--- src/rtl/decbuf_pkg.sv ---
// Shared decode constants: instruction IDs, opcode/func/rs/rt match
// values and class-flag bit positions for the decode buffer.
package decbuf_pkg;

  localparam int ID_W_DEF = 6;

  typedef logic [5:0] id_t;
  typedef logic [5:0] cls_t;

  localparam id_t ID_ERR     = 6'd0;
  localparam id_t ID_ADDU    = 6'd1;
  localparam id_t ID_SUBU    = 6'd2;
  localparam id_t ID_ADD     = 6'd3;
  localparam id_t ID_SUB     = 6'd4;
  localparam id_t ID_AND     = 6'd5;
  localparam id_t ID_OR      = 6'd6;
  localparam id_t ID_XOR     = 6'd7;
  localparam id_t ID_NOR     = 6'd8;
  localparam id_t ID_SLL     = 6'd9;
  localparam id_t ID_SRL     = 6'd10;
  localparam id_t ID_SRA     = 6'd11;
  localparam id_t ID_SLLV    = 6'd12;
  localparam id_t ID_SRLV    = 6'd13;
  localparam id_t ID_SRAV    = 6'd14;
  localparam id_t ID_SLT     = 6'd15;
  localparam id_t ID_SLTU    = 6'd16;
  localparam id_t ID_JR      = 6'd17;
  localparam id_t ID_JALR    = 6'd18;
  localparam id_t ID_MULT    = 6'd19;
  localparam id_t ID_MULTU   = 6'd20;
  localparam id_t ID_DIV     = 6'd21;
  localparam id_t ID_DIVU    = 6'd22;
  localparam id_t ID_MFHI    = 6'd23;
  localparam id_t ID_MFLO    = 6'd24;
  localparam id_t ID_MTHI    = 6'd25;
  localparam id_t ID_MTLO    = 6'd26;
  localparam id_t ID_SYSCALL = 6'd27;
  localparam id_t ID_BLTZ    = 6'd28;
  localparam id_t ID_BGEZ    = 6'd29;
  localparam id_t ID_MFC0    = 6'd30;
  localparam id_t ID_MTC0    = 6'd31;
  localparam id_t ID_ERET    = 6'd32;
  localparam id_t ID_LB      = 6'd33;
  localparam id_t ID_LBU     = 6'd34;
  localparam id_t ID_LH      = 6'd35;
  localparam id_t ID_LHU     = 6'd36;
  localparam id_t ID_LW      = 6'd37;
  localparam id_t ID_SB      = 6'd38;
  localparam id_t ID_SH      = 6'd39;
  localparam id_t ID_SW      = 6'd40;
  localparam id_t ID_BEQ     = 6'd41;
  localparam id_t ID_BNE     = 6'd42;
  localparam id_t ID_BLEZ    = 6'd43;
  localparam id_t ID_BGTZ    = 6'd44;
  localparam id_t ID_ADDI    = 6'd45;
  localparam id_t ID_ADDIU   = 6'd46;
  localparam id_t ID_ANDI    = 6'd47;
  localparam id_t ID_ORI     = 6'd48;
  localparam id_t ID_XORI    = 6'd49;
  localparam id_t ID_LUI     = 6'd50;
  localparam id_t ID_SLTI    = 6'd51;
  localparam id_t ID_SLTIU   = 6'd52;
  localparam id_t ID_J       = 6'd53;
  localparam id_t ID_JAL     = 6'd54;

  localparam logic [5:0] OP_SPECIAL = 6'h00;
  localparam logic [5:0] OP_REGIMM  = 6'h01;
  localparam logic [5:0] OP_J       = 6'h02;
  localparam logic [5:0] OP_JAL     = 6'h03;
  localparam logic [5:0] OP_BEQ     = 6'h04;
  localparam logic [5:0] OP_BNE     = 6'h05;
  localparam logic [5:0] OP_BLEZ    = 6'h06;
  localparam logic [5:0] OP_BGTZ    = 6'h07;
  localparam logic [5:0] OP_ADDI    = 6'h08;
  localparam logic [5:0] OP_ADDIU   = 6'h09;
  localparam logic [5:0] OP_SLTI    = 6'h0a;
  localparam logic [5:0] OP_SLTIU   = 6'h0b;
  localparam logic [5:0] OP_ANDI    = 6'h0c;
  localparam logic [5:0] OP_ORI     = 6'h0d;
  localparam logic [5:0] OP_XORI    = 6'h0e;
  localparam logic [5:0] OP_LUI     = 6'h0f;
  localparam logic [5:0] OP_COP0    = 6'h10;
  localparam logic [5:0] OP_LB      = 6'h20;
  localparam logic [5:0] OP_LH      = 6'h21;
  localparam logic [5:0] OP_LW      = 6'h23;
  localparam logic [5:0] OP_LBU     = 6'h24;
  localparam logic [5:0] OP_LHU     = 6'h25;
  localparam logic [5:0] OP_SB      = 6'h28;
  localparam logic [5:0] OP_SH      = 6'h29;
  localparam logic [5:0] OP_SW      = 6'h2b;

  localparam logic [5:0] F_SLL     = 6'h00;
  localparam logic [5:0] F_SRL     = 6'h02;
  localparam logic [5:0] F_SRA     = 6'h03;
  localparam logic [5:0] F_SLLV    = 6'h04;
  localparam logic [5:0] F_SRLV    = 6'h06;
  localparam logic [5:0] F_SRAV    = 6'h07;
  localparam logic [5:0] F_JR      = 6'h08;
  localparam logic [5:0] F_JALR    = 6'h09;
  localparam logic [5:0] F_SYSCALL = 6'h0c;
  localparam logic [5:0] F_MFHI    = 6'h10;
  localparam logic [5:0] F_MTHI    = 6'h11;
  localparam logic [5:0] F_MFLO    = 6'h12;
  localparam logic [5:0] F_MTLO    = 6'h13;
  localparam logic [5:0] F_MULT    = 6'h18;
  localparam logic [5:0] F_MULTU   = 6'h19;
  localparam logic [5:0] F_DIV     = 6'h1a;
  localparam logic [5:0] F_DIVU    = 6'h1b;
  localparam logic [5:0] F_ADD     = 6'h20;
  localparam logic [5:0] F_ADDU    = 6'h21;
  localparam logic [5:0] F_SUB     = 6'h22;
  localparam logic [5:0] F_SUBU    = 6'h23;
  localparam logic [5:0] F_AND     = 6'h24;
  localparam logic [5:0] F_OR      = 6'h25;
  localparam logic [5:0] F_XOR     = 6'h26;
  localparam logic [5:0] F_NOR     = 6'h27;
  localparam logic [5:0] F_SLT     = 6'h2a;
  localparam logic [5:0] F_SLTU    = 6'h2b;
  localparam logic [5:0] F_ERET    = 6'h18;

  localparam logic [4:0] RT_BLTZ = 5'd0;
  localparam logic [4:0] RT_BGEZ = 5'd1;
  localparam logic [4:0] RS_MFC0 = 5'd0;
  localparam logic [4:0] RS_MTC0 = 5'd4;

  localparam int CLS_LOAD   = 5;
  localparam int CLS_STORE  = 4;
  localparam int CLS_BRANCH = 3;
  localparam int CLS_JUMP   = 2;
  localparam int CLS_MD     = 1;
  localparam int CLS_CP0    = 0;

endpackage

--- src/rtl/decbuf_decode.sv ---
// Combinational instruction decoder: raw word to instruction ID and
// class flags. Shared with the E-stage delay-slot check.
module decbuf_decode
  import decbuf_pkg::*;
(
  input  logic [31:0] instr_i,
  output id_t         id_o,
  output cls_t        cls_o
);

  logic [5:0] op;
  logic [5:0] func;
  logic [4:0] rs;
  logic [4:0] rt;
  logic       unused_bits;

  assign op   = instr_i[31:26];
  assign rs   = instr_i[25:21];
  assign rt   = instr_i[20:16];
  assign func = instr_i[5:0];
  assign unused_bits = ^instr_i[15:6];

  always_comb begin
    id_o = ID_ERR;
    case (op)
      OP_SPECIAL: begin
        case (func)
          F_SLL:     id_o = ID_SLL;
          F_SRL:     id_o = ID_SRL;
          F_SRA:     id_o = ID_SRA;
          F_SLLV:    id_o = ID_SLLV;
          F_SRLV:    id_o = ID_SRLV;
          F_SRAV:    id_o = ID_SRAV;
          F_JR:      id_o = ID_JR;
          F_JALR:    id_o = ID_JALR;
          F_SYSCALL: id_o = ID_SYSCALL;
          F_MFHI:    id_o = ID_MFHI;
          F_MTHI:    id_o = ID_MTHI;
          F_MFLO:    id_o = ID_MFLO;
          F_MTLO:    id_o = ID_MTLO;
          F_MULT:    id_o = ID_MULT;
          F_MULTU:   id_o = ID_MULTU;
          F_DIV:     id_o = ID_DIV;
          F_DIVU:    id_o = ID_DIVU;
          F_ADD:     id_o = ID_ADD;
          F_ADDU:    id_o = ID_ADDU;
          F_SUB:     id_o = ID_SUB;
          F_SUBU:    id_o = ID_SUBU;
          F_AND:     id_o = ID_AND;
          F_OR:      id_o = ID_OR;
          F_XOR:     id_o = ID_XOR;
          F_NOR:     id_o = ID_NOR;
          F_SLT:     id_o = ID_SLT;
          F_SLTU:    id_o = ID_SLTU;
          default:   id_o = ID_ERR;
        endcase
      end
      OP_REGIMM: begin
        if (rt == RT_BLTZ)      id_o = ID_BLTZ;
        else if (rt == RT_BGEZ) id_o = ID_BGEZ;
      end
      OP_COP0: begin
        if (rs == RS_MFC0)      id_o = ID_MFC0;
        else if (rs == RS_MTC0) id_o = ID_MTC0;
        else if (func == F_ERET) id_o = ID_ERET;
      end
      OP_J:     id_o = ID_J;
      OP_JAL:   id_o = ID_JAL;
      OP_BEQ:   id_o = ID_BEQ;
      OP_BNE:   id_o = ID_BNE;
      OP_BLEZ:  id_o = ID_BLEZ;
      OP_BGTZ:  id_o = ID_BGTZ;
      OP_ADDI:  id_o = ID_ADDI;
      OP_ADDIU: id_o = ID_ADDIU;
      OP_SLTI:  id_o = ID_SLTI;
      OP_SLTIU: id_o = ID_SLTIU;
      OP_ANDI:  id_o = ID_ANDI;
      OP_ORI:   id_o = ID_ORI;
      OP_XORI:  id_o = ID_XORI;
      OP_LUI:   id_o = ID_LUI;
      OP_LB:    id_o = ID_LB;
      OP_LH:    id_o = ID_LH;
      OP_LW:    id_o = ID_LW;
      OP_LBU:   id_o = ID_LBU;
      OP_LHU:   id_o = ID_LHU;
      OP_SB:    id_o = ID_SB;
      OP_SH:    id_o = ID_SH;
      OP_SW:    id_o = ID_SW;
      default:  id_o = ID_ERR;
    endcase
  end

  always_comb begin
    cls_o = '0;
    unique case (1'b1)
      id_o inside {ID_LB, ID_LBU, ID_LH, ID_LHU, ID_LW}:
        cls_o[CLS_LOAD] = 1'b1;
      id_o inside {ID_SB, ID_SH, ID_SW}:
        cls_o[CLS_STORE] = 1'b1;
      id_o inside {ID_BEQ, ID_BNE, ID_BLEZ, ID_BGTZ,
                   ID_BLTZ, ID_BGEZ}:
        cls_o[CLS_BRANCH] = 1'b1;
      id_o inside {ID_J, ID_JAL, ID_JR, ID_JALR}:
        cls_o[CLS_JUMP] = 1'b1;
      id_o inside {ID_MULT, ID_MULTU, ID_DIV, ID_DIVU,
                   ID_MFHI, ID_MFLO, ID_MTHI, ID_MTLO}:
        cls_o[CLS_MD] = 1'b1;
      id_o inside {ID_MFC0, ID_MTC0, ID_ERET, ID_SYSCALL}:
        cls_o[CLS_CP0] = 1'b1;
      default: cls_o = '0;
    endcase
  end

endmodule

--- src/rtl/decode_buffer.sv ---
// Fetch-side FIFO plus registered decode output stage.
// Define DECBUF_RI_EN to flag unknown encodings on out_ri.
module decode_buffer
  import decbuf_pkg::*;
#(
  parameter int DEPTH = 4,
  parameter int ID_W  = ID_W_DEF,
  parameter int PC_W  = 32
) (
  input  logic                     clk,
  input  logic                     reset,
  input  logic                     flush,
  input  logic                     in_valid,
  output logic                     in_ready,
  input  logic [31:0]              in_instr,
  input  logic [PC_W-1:0]          in_pc,
  output logic                     out_valid,
  input  logic                     out_ready,
  output logic [PC_W-1:0]          out_pc,
  output logic [ID_W-1:0]          out_id,
  output logic [4:0]               out_rs,
  output logic [4:0]               out_rt,
  output logic [4:0]               out_rd,
  output logic [4:0]               out_sa,
  output logic [15:0]              out_imm,
  output logic [25:0]              out_idx,
  output logic [5:0]               out_cls,
  output logic                     out_ri,
  output logic [$clog2(DEPTH):0]   count
);

  localparam int AW = $clog2(DEPTH);
  localparam int CW = AW + 1;

  logic [31:0]     instr_mem_q [DEPTH];
  logic [PC_W-1:0] pc_mem_q    [DEPTH];

  logic [AW-1:0]   head_q, head_d;
  logic [AW-1:0]   tail_q, tail_d;
  logic [CW-1:0]   count_q, count_d;

  logic            out_valid_q, out_valid_d;
  logic [31:0]     out_instr_q, out_instr_d;
  logic [PC_W-1:0] out_pc_q, out_pc_d;
  id_t             out_id_q, out_id_d;
  cls_t            out_cls_q, out_cls_d;

  logic            push, pop;
  id_t             head_id;
  cls_t            head_cls;

  // in_ready depends only on registered count, never on out_ready
  assign in_ready = (count_q < CW'(DEPTH));
  assign push     = in_valid && in_ready;
  assign pop      = (count_q != '0) && (!out_valid_q || out_ready);

  decbuf_decode u_dec (
    .instr_i (instr_mem_q[head_q]),
    .id_o    (head_id),
    .cls_o   (head_cls)
  );

  always_comb begin
    head_d      = head_q;
    tail_d      = tail_q;
    count_d     = count_q;
    out_valid_d = out_valid_q;
    out_instr_d = out_instr_q;
    out_pc_d    = out_pc_q;
    out_id_d    = out_id_q;
    out_cls_d   = out_cls_q;
    if (push) tail_d = tail_q + 1'b1;
    if (pop)  head_d = head_q + 1'b1;
    unique case ({push, pop})
      2'b10:   count_d = count_q + 1'b1;
      2'b01:   count_d = count_q - 1'b1;
      default: count_d = count_q;
    endcase
    if (pop) begin
      out_valid_d = 1'b1;
      out_instr_d = instr_mem_q[head_q];
      out_pc_d    = pc_mem_q[head_q];
      out_id_d    = head_id;
      out_cls_d   = head_cls;
    end else if (out_ready) begin
      out_valid_d = 1'b0;
    end
    if (flush) begin
      head_d      = '0;
      tail_d      = '0;
      count_d     = '0;
      out_valid_d = 1'b0;
    end
  end

  always_ff @(posedge clk or posedge reset) begin
    if (reset) begin
      head_q      <= '0;
      tail_q      <= '0;
      count_q     <= '0;
      out_valid_q <= 1'b0;
      out_instr_q <= '0;
      out_pc_q    <= '0;
      out_id_q    <= ID_ERR;
      out_cls_q   <= '0;
    end else begin
      head_q      <= head_d;
      tail_q      <= tail_d;
      count_q     <= count_d;
      out_valid_q <= out_valid_d;
      out_instr_q <= out_instr_d;
      out_pc_q    <= out_pc_d;
      out_id_q    <= out_id_d;
      out_cls_q   <= out_cls_d;
    end
  end

  always_ff @(posedge clk) begin
    if (push && !flush) begin
      instr_mem_q[tail_q] <= in_instr;
      pc_mem_q[tail_q]    <= in_pc;
    end
  end

  assign out_valid = out_valid_q;
  assign out_pc    = out_pc_q;
  assign out_id    = ID_W'(out_id_q);
  assign out_rs    = out_instr_q[25:21];
  assign out_rt    = out_instr_q[20:16];
  assign out_rd    = out_instr_q[15:11];
  assign out_sa    = out_instr_q[10:6];
  assign out_imm   = out_instr_q[15:0];
  assign out_idx   = out_instr_q[25:0];
  assign count     = count_q;

`ifdef DECBUF_RI_EN
  assign out_ri  = (out_id_q == ID_ERR) && out_valid_q;
  assign out_cls = out_ri ? '0 : out_cls_q;
`else
  assign out_ri  = 1'b0;
  assign out_cls = out_cls_q;
`endif

endmodule

--- config.mk ---
export PLATFORM = asap7
export DESIGN_NAME = decode_buffer
export DESIGN_NICKNAME = d
export VERILOG_FILES = /design/src/rtl/decbuf_pkg.sv /design/src/rtl/decbuf_decode.sv /design/src/rtl/decode_buffer.sv
export SDC_FILE = /design/constraint.sdc
export NUM_CORES = 1
export LEC_CHECK = 0
export ABC_AREA = 0
export BUFFER_PORTS_ARGS = -buffer_cell BUFx3_ASAP7_75t_R
export CAP_MARGIN = 20
export CORE_MARGIN = 2
export CORE_UTILIZATION = 60
export CORNER = TC
export CTS_CLUSTER_DIAMETER = 8
export CTS_CLUSTER_SIZE = 20
export DETAILED_ROUTE_END_ITERATION = 8
export GPL_ROUTABILITY_DRIVEN = 0
export PLACE_DENSITY_LB_ADDON = 0.12
export SYNTH_ARGS = -nofsm -noshare
export SYNTH_HDL_FRONTEND = slang
export SYNTH_HIERARCHICAL = 1
export SYNTH_MINIMUM_KEEP_SIZE = 0
export SYNTH_SLANG_ARGS = --single-unit
--- constraint.sdc ---
# times in ps, capacitances in fF
create_clock -name clk -period 700 [get_ports clk]
set_input_delay 70 -clock clk [delete_from_list [all_inputs] [get_ports clk]]
set_output_delay 70 -clock clk [all_outputs]
set_load 1 [all_outputs]
After elaboration in Yosys (flattened, before gate mapping):

Memory sizes are Yosys's and may differ from the RTL's. A register that Yosys moved wholly into a read port is not among the register bits.
Index checks and enable logic that the tools add are counted.

* memories: 3
* bits in read-only memories: 320
* input bits: 69
* register bits after elaboration: 46
* word-level logic and storage cells: 117
* output and inout port bits: 112
* memory bits (writable): 256

Memories
* (no name shown): words 64, bits a word 5, read ports 1, clocked after Yosys merged registers in 0, write ports 0, RTL line decbuf_decode.sv:27 `case (func)`
* instr_mem_q: words 4, bits a word 32, read ports 1, clocked after Yosys merged registers in 0, write ports 1, RTL line decode_buffer.sv:35 `logic [31:0] instr_mem_q [DEPTH];`
* pc_mem_q: words 4, bits a word 32, read ports 1, clocked after Yosys merged registers in 1, write ports 1, RTL line decode_buffer.sv:36 `logic [PC_W-1:0] pc_mem_q [DEPTH];`

* add/subtract/negate cells: 4
* equality and inequality tests: 59
* order comparisons: 1
* reductions and logical operators: 20
* muxes and demuxes: 23

Operator list (count)
* 6-bit case mux with 25 select lines: 1
* 6-bit == test, second input constant: 23
* 6-bit by 5-bit == test with 1-bit output, second input constant: 17
* 6-bit by 4-bit == test with 1-bit output, second input constant: 8
* 6-bit by 3-bit == test with 1-bit output, second input constant: 4
* 6-bit two-way mux: 4
* 6-bit by 2-bit == test with 1-bit output, second input constant: 2
* 3-bit nonzero test: 4
* 1-bit two-way mux: 11
* 5-bit zero test: 2
* 2-bit two-way mux: 4
* 4-bit nonzero test: 2
* 8-bit nonzero test: 1
* 6-bit by 1-bit == test with 1-bit output, second input constant: 1
* 6-bit zero test: 1
* 3-bit case mux with 2 select lines: 1
* 6-bit nonzero test: 1
* 5-bit by 1-bit == test with 1-bit output, second input constant: 1
* 5-bit by 3-bit == test with 1-bit output, second input constant: 1
* 5-bit two-way mux: 1
* 5-bit nonzero test: 1
* 2-bit by 1-bit adder with 2-bit output, second input constant: 2
* 2-bit nonzero test: 2
* 3-bit by 1-bit adder with 3-bit output, second input constant: 1
* other kinds (8): 11

Depth between registers and ports, before layout:

Gate-level depths: netlist of run 1.
An unclocked memory read counts as a cell.

* depth in word-level cells: 9
* gate-level depth with buffers: 18

By module:

The synthesis of run 1 kept the hierarchy.

By module, submodules not included
* decode_buffer: cells an instance 1676, instances 1, area each 224.445 um2, sequential area each 104.218 um2
* decbuf_decode: cells an instance 177, instances 1, area each 16.738 um2, sequential area each 0.000 um2

Worst setup path before layout of run 1:

OpenSTA, ideal clock, no wires.

* path kind: flip-flop to flip-flop
* start point: reg head_q[0]
* end point: reg out_cls_q[5] (netlist: out_cls[5])
* library setup time: 8.4 ps
* arrival time: 509.4 ps
* setup slack: 182.2 ps
* required time: 691.6 ps
* cell stages (with the launch flop): 19
* path through: DFFASRHQNx1 > BUFx6f > BUFx3 > BUFx2 > NAND2x1 > OA211x2 > AO21x1 > BUFx6f > OR4x1 > OR3x2 > OR2x2 > AO21x1 > AND4x1 > BUFx6f > NOR2x2 > NOR2x1 > OA211x2 > OR3x1 > OA21x2

* word-level cells in the longest chain between the ends: 9
* elaborated cells between the ends (all ways): 45
* those cells by class: eq/ne (32); mux (7); reduce/logical (4); memory (2)

RTL lines
* start: declaration: RTL line decode_buffer.sv:38 `logic [AW-1:0] head_q, head_d;`
* start signal: assignment: RTL line decode_buffer.sv:98 `head_q <= '0;`
* start signal: assignment: RTL line decode_buffer.sv:107 `head_q <= head_d;`
* memory 4 x 32 bit *
* branches (longest 4 deep; another with memory 64 x 5 bit)
* 6-bit case mux with 25 select lines *: RTL line decbuf_decode.sv:25 `case (op)`
* 6-bit == test: RTL line decbuf_decode.sv:96 `id_o inside {ID_LB, ID_LBU, ID_LH, ID_LHU, ID_LW}:`
* 5-bit nonzero test *: RTL line decbuf_decode.sv:96
* 1-bit two-way mux *: RTL line decbuf_decode.sv:95 `unique case (1'b1)`
* net head_cls[5]: RTL line decode_buffer.sv:50 `cls_t head_cls;`
* end signal: assignment: RTL line decode_buffer.sv:114 `out_cls_q <= out_cls_d;`
* end: declaration: RTL line decode_buffer.sv:46 `cls_t out_cls_q, out_cls_d;`

Mark *: on every way through the listed nets, which the timed path passes.
A chain may end at the register's enable or synchronous reset.

Worst setup path after layout of run 1:

* start point: reg head_q[0]
* end point: reg out_cls_q[0] (netlist: out_cls[0])

* word-level cells in the longest chain between the ends: 9
* elaborated cells between the ends (all ways): 44
* those cells by class: eq/ne (31); mux (7); reduce/logical (4); memory (2)

RTL lines
* memory 4 x 32 bit *
* branches (longest 4 deep; another with memory 64 x 5 bit)
* 6-bit case mux with 25 select lines *: RTL line decbuf_decode.sv:25
* 6-bit by 5-bit == test with 1-bit output / 6-bit == test (equally long branches): RTL line decbuf_decode.sv:108 `id_o inside {ID_MFC0, ID_MTC0, ID_ERET, ID_SYSCALL}:`
* 4-bit nonzero test *: RTL line decbuf_decode.sv:108
* 1-bit two-way mux *: RTL line decbuf_decode.sv:95
* net head_cls[0]: RTL line decode_buffer.sv:50

Marks and branches as above.

==> flow_summary_export.csv, run 1 <==
group,metric,value,unit
yosys,yosys_register_bits,334,
cts,cts_tree,"done",
drt,drt-initial-drc-count,354,
drt,dr.pass1.iters,4,
pwr,p_sw,1.292,mW
yosys,syn_avg_cell_area,0.1302,um2
pwr,switching_share,36.42,%
worst_setup_path,cp-end-kind,"register",
floorplan,start_util,61.24,%
sta,fin_crit,588.0,ps
drt,via_per_inst,6.974,
cts,numCtsBuffers,26,
yosys,yosysMostFrequentCell,"NOR2x1",
floorplan,die_area,578.4,um2
outcome,status,"finished, violations left",
grt,grt_pass1_wl,7239,um
cts,postCtsHoldBufs,71,
yosys,ys_seq_area_share,43.21,%
yosys,yosys.cell_types.count,42,
sta,finalSetupViolations,0,
worst_setup_path,max_stage_delay,69,ps
worst_setup_path,arrival,672,ps
pwr,intPower,2.256,mW
drt,num_vias,15680,
pwr,seq_power_share,36.1,%
pwr,p_leak,206.6,nW
pwr,ir_worst_vdd,5.254,mV
sta,finalClockSkew,8.674,ps
floorplan,core,393.8,um2
drt,wl_m3,2145,um
yosys,synth_ff_type,"DFFHQNx1",
sta,rsz0062_at_grt,"no",
yosys,yosysTopAreaCellShare,30.95,%
sta,max_slew.worst_pin.slew,539.7,ps
worst_setup_path,worstPathRequired,784,ps
worst_setup_path,path_class,"reg2reg",
grt,grt_overflow,0,
sta,finalSetupTns,0,ps
cts,clock_path_buffers,3,
yosys,async_flop_share,23.35,%
drt,ant_nets,0,
worst_setup_path,cp_cell_sequence,"BUFx10, NAND2x1, OA211x2, AO21x2, INVx1, OA21x2, OR4x1, AND4x1, OA221x2, AO21x1, OR3x1, NAND2x1, OR3x1, OA21x2",
sta,final_max_slew_viol_count,79,
run,maxCapViolCount,0,
drt,drcViolationCount,0,
yosys,yosysTopAreaCell,"DFFHQNx1",
place,io_buffers,179,
worst_setup_path,slowest_stage,"DFFASRHQNx1",
drt,wl_per_cell,2.044,um
final_layout,area_growth,9.068,%
yosys,ys_top_cells_by_area,"DFFHQNx1 31%, DFFASRHQNx1 12%, NOR2x1 11%, AO21x2 7.6%, AO21x1 5.7%",
final_layout,fillCellCount,2110,
cts,postCtsResizedCells,0,
final_layout,final_nets,2153,
cts,clock_latency,103,ps
cts,cts_setup_buffers,0,
final_layout,diodes,0,
sta,fmax,1.701,GHz
grt,grt_usage,9.163,%
cts,clk_pin_slew_worst_paths,23,ps
sta,fin_hold_ws,5.917,ps
grt,grt_max_degree,139,
drt,m2Wirelength,1896,um
sta,max-slew-margin-rel,-68.67,%
cts,clock-root-buffer,"BUFx4",
floorplan,num_rows,73,
worst_setup_path,cp-start-kind,"register",
sta,period_share,84.01,%
cts,clkSinkCount,334,
floorplan,ios,181,
floorplan,chipHeight,24.05,um
pwr,p_per_area,13490,mW/mm2
yosys,post_synth_inst_count,1853,
pwr,combPwrFrac,53.2,%
grt,first_global_vias,14340,
outcome,violations,"slew limit",
drt,wl,4595,um
cts,htree_levels,1,
worst_setup_path,cp-startpoint,"head_q[0]",
yosys,synth_common_cells,"296 x NOR2x1, 256 x DFFHQNx1, 226 x INVx1",
yosys,syn_area,241.2,um2
drt,m4WireLength,408,um
pwr,clkPwrFrac,10.6,%
place,dp.final_hpwl,2878,um
floorplan,die_w,24.05,um
sta,finalHoldViolations,0,
worst_setup_path,reg2reg_from,"head_q[0]",
yosys,yosys_warnings,33,
min_path,hp-class,"in2async",
worst_setup_path,critPathMaxFanout,138,
final_layout,drive_gt1_share,36.06,%
per-layer routing:
layer / GRT usage, % / share of wire, % / vias to the layer above
M1: - / - / 6356
M2: 21.94 / 41 / 8458
M3: 18.36 / 47 / 740
M4: 2.405 / 8.9 / 124
M5: 1.925 / 3.2 / 0
M6: 0 / 0 / 0
M7: 0 / 0 / -
cell families (layout without fill, tap and decap cells):
| logic type | count (synthesis) | after routing | synth area share (%) |
|---|---|---|---|
| other cells | 2 | 79 | 0.03627 |
| xor+xnor | 6 | 6 | 0.3990 |
| simple gates | 565 | 565 | 21.09 |
| buf+inv | 399 | 571 | 12.06 |
| fa+ha+maj | 1 | 1 | 0.08463 |
| compound gates | 546 | 546 | 23.12 |
| flops | 334 | 334 | 43.21 |
power groups by stage:
stage          registers [mW]  clock network, mW  logic, mW
2_1_floorplan            1.29                  0       1.72
3_3_place_gp             1.31                  0       1.85
3_5_place_dp             1.31                  0       1.87
4_1_cts                  1.28              0.382       1.89
5_1_grt                  1.30              0.398       1.98
6_report                 1.28              0.377       1.89
sequential cells by signal, indices dropped and copies added (netlist names):
register / flops
count: 3
head_q: 2
instr_mem_q: 128
out_cls: 6
out_id: 6
out_instr_q: 26
out_pc: 32
out_valid: 1
pc_mem_q: 128
tail_q: 2
critical path, delay by kind of cell, from the launching register on:
kind / cells / cell delay [ps]
simple gates: 6 / 156
buf+inv: 2 / 95
compound gates: 6 / 206
flops: 1 / 69
per-stage QoR:
step / setup WS (ps) / cell area [um2] / instances / utilization, % / power, mW
after global placement: 139.7 / 247.0 / 2096 / 62.73 / 3.158
after floorplan: 182.2 / 244.6 / 1930 / - / 3.013
after CTS: 124.3 / 260.6 / 2214 / 66.17 / 3.552
final: 112.0 / 263.1 / 2248 / 66.80 / 3.549
after global routing: 107.7 / 263.1 / 2248 / 66.80 / 3.682
after detailed placement: 126.7 / 247.0 / 2096 / 62.73 / 3.178
placed cells by master (no fill, tap or decap), drive strengths merged, types with 2 or more instances in the layout:
cell / n
NAND2: 143
OR2: 11
AND2: 7
AOI21: 7
OA21: 87
INV: 238
AND5: 5
AND3: 11
AO21: 336
XNOR2: 6
TIEHI: 78
OR3: 67
AND4: 8
DFFHQN: 256
BUF: 327
CKINVDC: 6
OA31: 2
OA211: 103
NOR2: 298
DFFASRHQN: 78
OA33: 2
OR4: 13
OA22: 3
OAI21: 3
path summary, 6_finish.rpt:
check | slack, ps | to | depth (start not counted)
min | 6 | out_id[2] | 4
max reg2reg | 112 | out_cls[0] | 14
min reg2reg | 70 | out_instr_q[9] | 2
max | 112 | out_cls[0] | 14
min in group clk | 6 | instr_mem_q[3][25] | 3
max in group asynchronous | 619 | out_pc[28] | 4
layout make-up:
cell class              instances  area (um2)  area share (%)
multi-input cells            1118       107.8           40.98
well taps                     146       4.257           1.618
tie cells                      79       3.455           1.314
clock buffers                  33       5.497           2.090
clock inverters                14       2.858           1.086
flip-flops and latches        334       104.2           39.62
inverters                     230       10.15           3.858
repair buffers                294       24.83           9.439
(Power assumes the default switching activity.)
==> inputs of run 2 (changes only) <==
- ABC_AREA: 0 -> 1
- CORE_UTILIZATION: 60 -> 54
- clock period: 700 -> 541 ps (I/O delays scaled with it)
==> flow_summary_export.csv, run 2 <==
group,metric,value,unit
min_path,whs_path_depth,4,
worst_setup_path,worstPathRequired,627,ps
cts,clock_path_buffers,3,
worst_setup_path,arrival,607,ps
drt,drt-initial-drc-count,350,
worst_setup_path,cp_cell_sequence,"BUFx10, AO21x1, AO21x1, NAND2x1, INVx1, NOR2x1, NOR2x1, OAI21x1, OAI21x1, OAI21x1, NAND2x2, AOI21x1, NOR2x1, NOR2x2, AO21x1",
grt,grt_overflow,0,
place,dp.cells,2095,
min_path,whs_endpoint,"pc_mem_q[1][30]",
yosys,yosys_register_bits,334,
sta,max_slew.worst_pin.slew,228.3,ps
drt,drcViolationCount,0,
sta,fmax,1.919,GHz
place,dp.final_hpwl,3225,um
sta,period_share,96.35,%
sta,finalClockSkew,10.50,ps
final_layout,diodes,0,
sta,finalHoldViolations,0,
yosys,yosys_warnings,33,
worst_setup_path,cp-end-kind,"register",
sta,max-slew-margin-rel,28.66,%
min_path,hp-class,"in2reg",
min_path,hold_start,"in_pc[30]",
sta,fin_crit,521.2,ps
floorplan,ios,181,
sta,final_max_slew_viol_count,0,
worst_setup_path,reg2reg_depth,15,
cts,clock_latency,106,ps
place,pre_cts_ws,15.61,ps
worst_setup_path,r2r_slack,20,ps
worst_setup_path,path_class,"reg2reg",
pwr,ir_worst_vdd,5.424,mV
pwr,p_per_area,16330,mW/mm2
drt,wl,4881,um
final_layout,layout_commonest_cell,"AO21x1",
floorplan,chipHeight,25.05,um
final_layout,final_core_util,61.99,%
drt,wl_per_cell,2.098,um
sta,finalSetupTns,0,ps
yosys,yosysTopAreaCell,"DFFHQNx1",
drt,num_vias,16050,
final_layout,final_cell_mix,"539 x AO21x1, 342 x NOR2x1, 256 x DFFHQNx1",
sta,rsz0062_at_grt,"no",
yosys,synth_ff_type,"DFFHQNx1",
yosys,syn_area,239.2,um2
worst_setup_path,max_stage_delay,74,ps
grt,grt_pass1_wl,7700,um
cts,clk_pin_slew_worst_paths,23,ps
final_layout,final_nets,2224,
cts,numCtsBuffers,25,
yosys,synth_common_cells,"539 x AO21x1, 342 x NOR2x1, 256 x DFFHQNx1",
drt,dr.pass1.iters,4,
worst_setup_path,critPathMaxFanout,129,
pwr,p_leak,210.1,nW
cts,cts_tree,"done",
run,maxCapViolCount,0,
worst_setup_path,slowest_stage,"DFFASRHQNx1",
final_layout,area_growth,12.87,%
worst_setup_path,r2r-end,"out_cls[1]",
yosys,post_synth_inst_count,1814,
cts,clkSinkCount,334,
drt,ant_nets,0,
floorplan,die_area,627.4,um2
drt,via_per_inst,6.898,
cts,cts_setup_buffers,0,
sta,finalSetupViolations,0,
yosys,ys_seq_area_share,43.56,%
grt,grt_max_degree,130,
grt,grt_usage,9.147,%
yosys,yosysMostFrequentCell,"AO21x1",
floorplan,start_util,54.92,%
grt,first_global_vias,15040,
sta,worst_slack,19.77,ps
cts,clock-root-buffer,"BUFx4",
cts,htree_levels,1,
worst_setup_path,reg2reg_from,"head_q[0]",
yosys,ys_top_cells_by_area,"DFFHQNx1 31%, AO21x1 20%, NOR2x1 13%, DFFASRHQNx1 12%, NAND2x1 3.4%",
final_layout,drive_gt1_share,25.54,%
outcome,status,"finished clean",
worst_setup_path,cp-start-kind,"register",
yosys,async_flop_share,23.35,%
floorplan,core,435.6,um2
final_layout,fillCellCount,2354,
floorplan,num_rows,77,
yosys,syn_avg_cell_area,0.1319,um2
place,io_buffers,179,
yosys,yosysTopAreaCellShare,31.20,%
final_layout,final_cell_count_no_fill,2327,
yosys,yosys.cell_types.count,36,
floorplan,die_w,25.05,um
[run 2: cell count changes in the layout (fill, tap and decap cells not counted), sizes merged, moves of 61 or more]
cell / delta
AO21: +253
OA211: -103
BUF: +102
INV: -100
OA21: -83
OR3: -61
[run 2: worst max path at each step]
stage | cells past startpoint | endpoint | slack, ps | start
finish | 15 | out_cls[1] | 20 | head_q[0]
global route | 15 | out_cls[1] | 5 | head_q[0]
CTS | 16 | out_cls[1] | 13 | head_q[0]
detailed placement | 16 | out_cls[1] | 16 | head_q[0]
global placement | 16 | out_cls[1] | 23 | head_q[0]
floorplan | 17 | out_cls[1] | 80 | head_q[0]
[run 2: timing repair]
item,4_1_cts,5_1_grt
hold buffers,153,33
endpoints found under the hold margin,292,75
resized for setup,0,2
endpoints found under the setup margin,0,5
[run 2: critical path, delay by kind of cell, from the launching register on]
family | cells | cell delay [ps]
AOI/OAI and AO/OA | 7 | 150
and+or+nand+nor | 6 | 151
DFF | 1 | 74
buffers and inverters | 2 | 107
[run 2: where the power goes]
group          switching, mW  internal [mW]
combinational           1.29           1.09
clock                  0.271          0.198
sequential             0.244           1.32
[run 2: cell type report]
type / instances / area (um2) / area share, %
clock buffers: 32 / 5.074 / 1.879
repair buffers: 397 / 32.95 / 12.20
tie cells: 79 / 3.455 / 1.280
multi-input cells: 1189 / 111.5 / 41.29
flip-flops and latches: 334 / 104.2 / 38.60
clock inverters: 14 / 2.391 / 0.8855
well taps: 154 / 4.491 / 1.663
inverters: 128 / 5.963 / 2.208
[run 2: per-stage QoR]
step / total power [mW] / instance area, um2 / hold slack (ps)
6_report: 4.411 / 270.0 / 6.723
5_1_grt: 4.585 / 270.0 / 0.07301
4_1_cts: 4.419 / 267.5 / 0.006800
3_5_place_dp: 3.939 / 248.9 / 56.54
3_3_place_gp: 3.922 / 248.9 / 56.21
2_1_floorplan: 3.624 / 242.6 / 54.76
[run 2: layer usage]
metal | wire length (um) | vias up | global-route usage [%]
M1 | - | 6491 | -
M2 | 1931 | 8705 | 21.31
M3 | 2381 | 725 | 18.97
M4 | 425 | 131 | 2.412
M5 | 142 | 0 | 1.713
M6 | 0 | 0 | 0
M7 | 0 | - | 0
[run 2: kinds of logic (layout without fill, tap and decap cells)]
group	count (synthesis)	after routing	share of synthesized area (%)
compound gates	682	682	26.44
xor+xnor	1	1	0.06704
fa+ha+maj	1	1	0.08532
buf+inv	289	571	9.849
flops	334	334	43.56
other cells	2	79	0.03657
simple gates	505	505	19.96
==> inputs of run 3 (changes only) <==
- CORE_MARGIN: 2 -> 1.2
- CTS_BUF_LIST: default -> BUFx8_ASAP7_75t_R BUFx16f_ASAP7_75t_R
- HOLD_SLACK_MARGIN: default -> 8.0
==> flow_summary_export.csv, run 3 (synthesis results as in run 2) <==
group,metric,value,unit
cts,clock-root-buffer,"BUFx8",
grt,grtUsagem3,19.92,%
pwr,seq_power_share,35.6,%
floorplan,die_area,549.8,um2
drt,wl,4684,um
grt,gr-max-usage-layer,"M2",
place,dp.final_hpwl,2944,um
drt,dr.pass1.iters,3,
floorplan,core,435.6,um2
drt,wl_m3,2232,um
pwr,ir_worst_vdd,6.772,mV
sta,finalClockSkew,7.590,ps
worst_setup_path,slowest_stage,"DFFASRHQNx1",
floorplan,ios,181,
drt,m2Wirelength,1952,um
final_layout,final_cell_mix,"539 x AO21x1, 342 x NOR2x1, 256 x DFFHQNx1",
min_path,hp-class,"in2async",
worst_setup_path,reg2reg_from,"head_q[0]",
grt,grt_pass1_wl,7475,um
cts,htree_levels,1,
drt,m4WireLength,345,um
floorplan,start_util,54.92,%
pwr,p_sw,1.781,mW
drt,drcViolationCount,0,
worst_setup_path,worstPathRequired,619,ps
worst_setup_path,r2r-end,"out_cls[1]",
worst_setup_path,cp-start-kind,"register",
final_layout,drive_gt1_share,23.30,%
drt,drt-initial-drc-count,311,
worst_setup_path,r2r_slack,30,ps
worst_setup_path,reg2reg_depth,16,
final_layout,fillCellCount,2382,
worst_setup_path,cp_cell_sequence,"BUFx12f, AO21x1, AO21x1, NAND2x1, NOR2x2, NAND2x2, NOR2x2, INVx3, AOI21x1, NAND2x2, INVx1, NOR2x1, OAI21x1, OAI21x1, NOR2x2, AO21x1",
final_layout,layout_commonest_cell,"AO21x1",
cts,clock_latency,88,ps
grt,grt_max_degree,130,
final_layout,final_core_util,61.19,%
grt,grt_util_m2,24.67,%
worst_setup_path,arrival,589,ps
worst_setup_path,critPathBufInv,3,
worst_setup_path,cp-end-kind,"register",
cts,clock_path_buffers,3,
floorplan,num_rows,77,
sta,finalHoldViolations,0,
cts,clkSinkCount,334,
pwr,p_per_area,16470,mW/mm2
final_layout,diodes,0,
drt,num_vias,15960,
cts,clk_pin_slew_worst_paths,22,ps
sta,period_share,94.42,%
outcome,status,"finished clean",
sta,max-slew-margin-rel,25.67,%
sta,max_slew.worst_pin.slew,237.9,ps
place,io_buffers,179,
sta,fin_crit,510.8,ps
cts,numCtsBuffers,24,
pwr,clkPwrFrac,10.6,%
sta,final_max_slew_viol_count,0,
sta,finalSetupTns,0,ps
grt,first_global_vias,14740,
floorplan,chipHeight,23.45,um
floorplan,die_w,23.45,um
worst_setup_path,path_class,"reg2reg",
drt,wl_per_cell,2.063,um
pwr,intPower,2.608,mW
final_layout,final_nets,2168,
pwr,switching_share,40.57,%
final_layout,area_growth,11.42,%
grt,grt_overflow,0,
pwr,combPwrFrac,53.8,%
final_layout,fin_area,266.6,um2
drt,via_per_inst,7.032,
place,place_area,248.5,um2
pwr,p_leak,207.0,nW
grt,m4_usage,2.045,%
sta,finalSetupViolations,0,
drt,ant_nets,0,
worst_setup_path,crit_family,"simple AND/OR/NAND/NOR gates",
cts,cts_tree,"done",
grt,grt_usage,9.997,%
worst_setup_path,critPathMaxFanout,129,
sta,rsz0062_at_grt,"no",
run,maxCapViolCount,0,
sta,fmax,1.958,GHz
worst_setup_path,max_stage_delay,79,ps
run 3: cell count changes in the layout (fill, tap and decap cells not counted), sizes merged:
cell     delta
CKINVDC     +1
BUF        -59
INV         +1
run 3: area by class of cell:
class / instances / area [um2] / share of cell area, %
flip-flops and latches: 334 / 104.2 / 39.10
multi-input cells: 1189 / 111.5 / 41.82
well taps: 154 / 4.491 / 1.685
tie cells: 79 / 3.455 / 1.296
clock inverters: 16 / 2.420 / 0.9080
inverters: 128 / 5.963 / 2.237
repair buffers: 342 / 29.34 / 11.01
clock buffers: 28 / 5.190 / 1.947
run 3: per-layer routing:
metal  share of wire [%]  up-vias
M7                     0        -
M6                     0        0
M5                   3.3        0
M4                   7.4      132
M3                    48      723
M2                    42     8730
M1                     -     6378
run 3: power by group through the flow:
stage	sequential, mW	clock [mW]	combinational [mW]
final	1.56	0.465	2.36
after global routing	1.58	0.492	2.49
after CTS	1.56	0.470	2.35
after detailed placement	1.59	0	2.33
after global placement	1.59	0	2.31
after floorplan	1.57	0	2.06
run 3: per-stage QoR:
stage          setup slack (ps)  cells  power [mW]  hold WS (ps)
4_1_cts                   12.25   2266       4.385         8.145
3_3_place_gp              19.62   2087       3.903         56.46
3_5_place_dp              16.95   2087       3.919         56.51
2_1_floorplan             79.63   1891       3.624         54.76
6_report                  30.17   2270       4.389         11.89
5_1_grt                   5.863   2270       4.561         8.299
run 3: worst max-delay path by stage:
stage | cells after the start | to | start
after floorplan | 17 | out_cls[1] | head_q[0]
after global placement | 15 | out_cls[1] | head_q[0]
after detailed placement | 15 | out_cls[1] | head_q[0]
after CTS | 16 | out_cls[1] | head_q[0]
after global routing | 16 | out_cls[1] | head_q[0]
final | 16 | out_cls[1] | head_q[0]
run 3: timing repair:
action                                 CTS  global route
setup endpoints to repair                0             5
endpoints found under the hold margin  290             1
setup buffers                            0             3
hold buffers                           135             1
gates resized for setup                  0             3
run 3: worst reg2reg max path: stages (launching register included):
cell and delay [ps]:
DFFASRHQNx1 79, BUFx12f 49, AO21x1 46, AO21x1 23
NAND2x1 44, NOR2x2 46, NAND2x2 31, NOR2x2 24
INVx3 20, AOI21x1 16, NAND2x2 19, INVx1 13
NOR2x1 23, OAI21x1 18, OAI21x1 20, NOR2x2 11
AO21x1 21
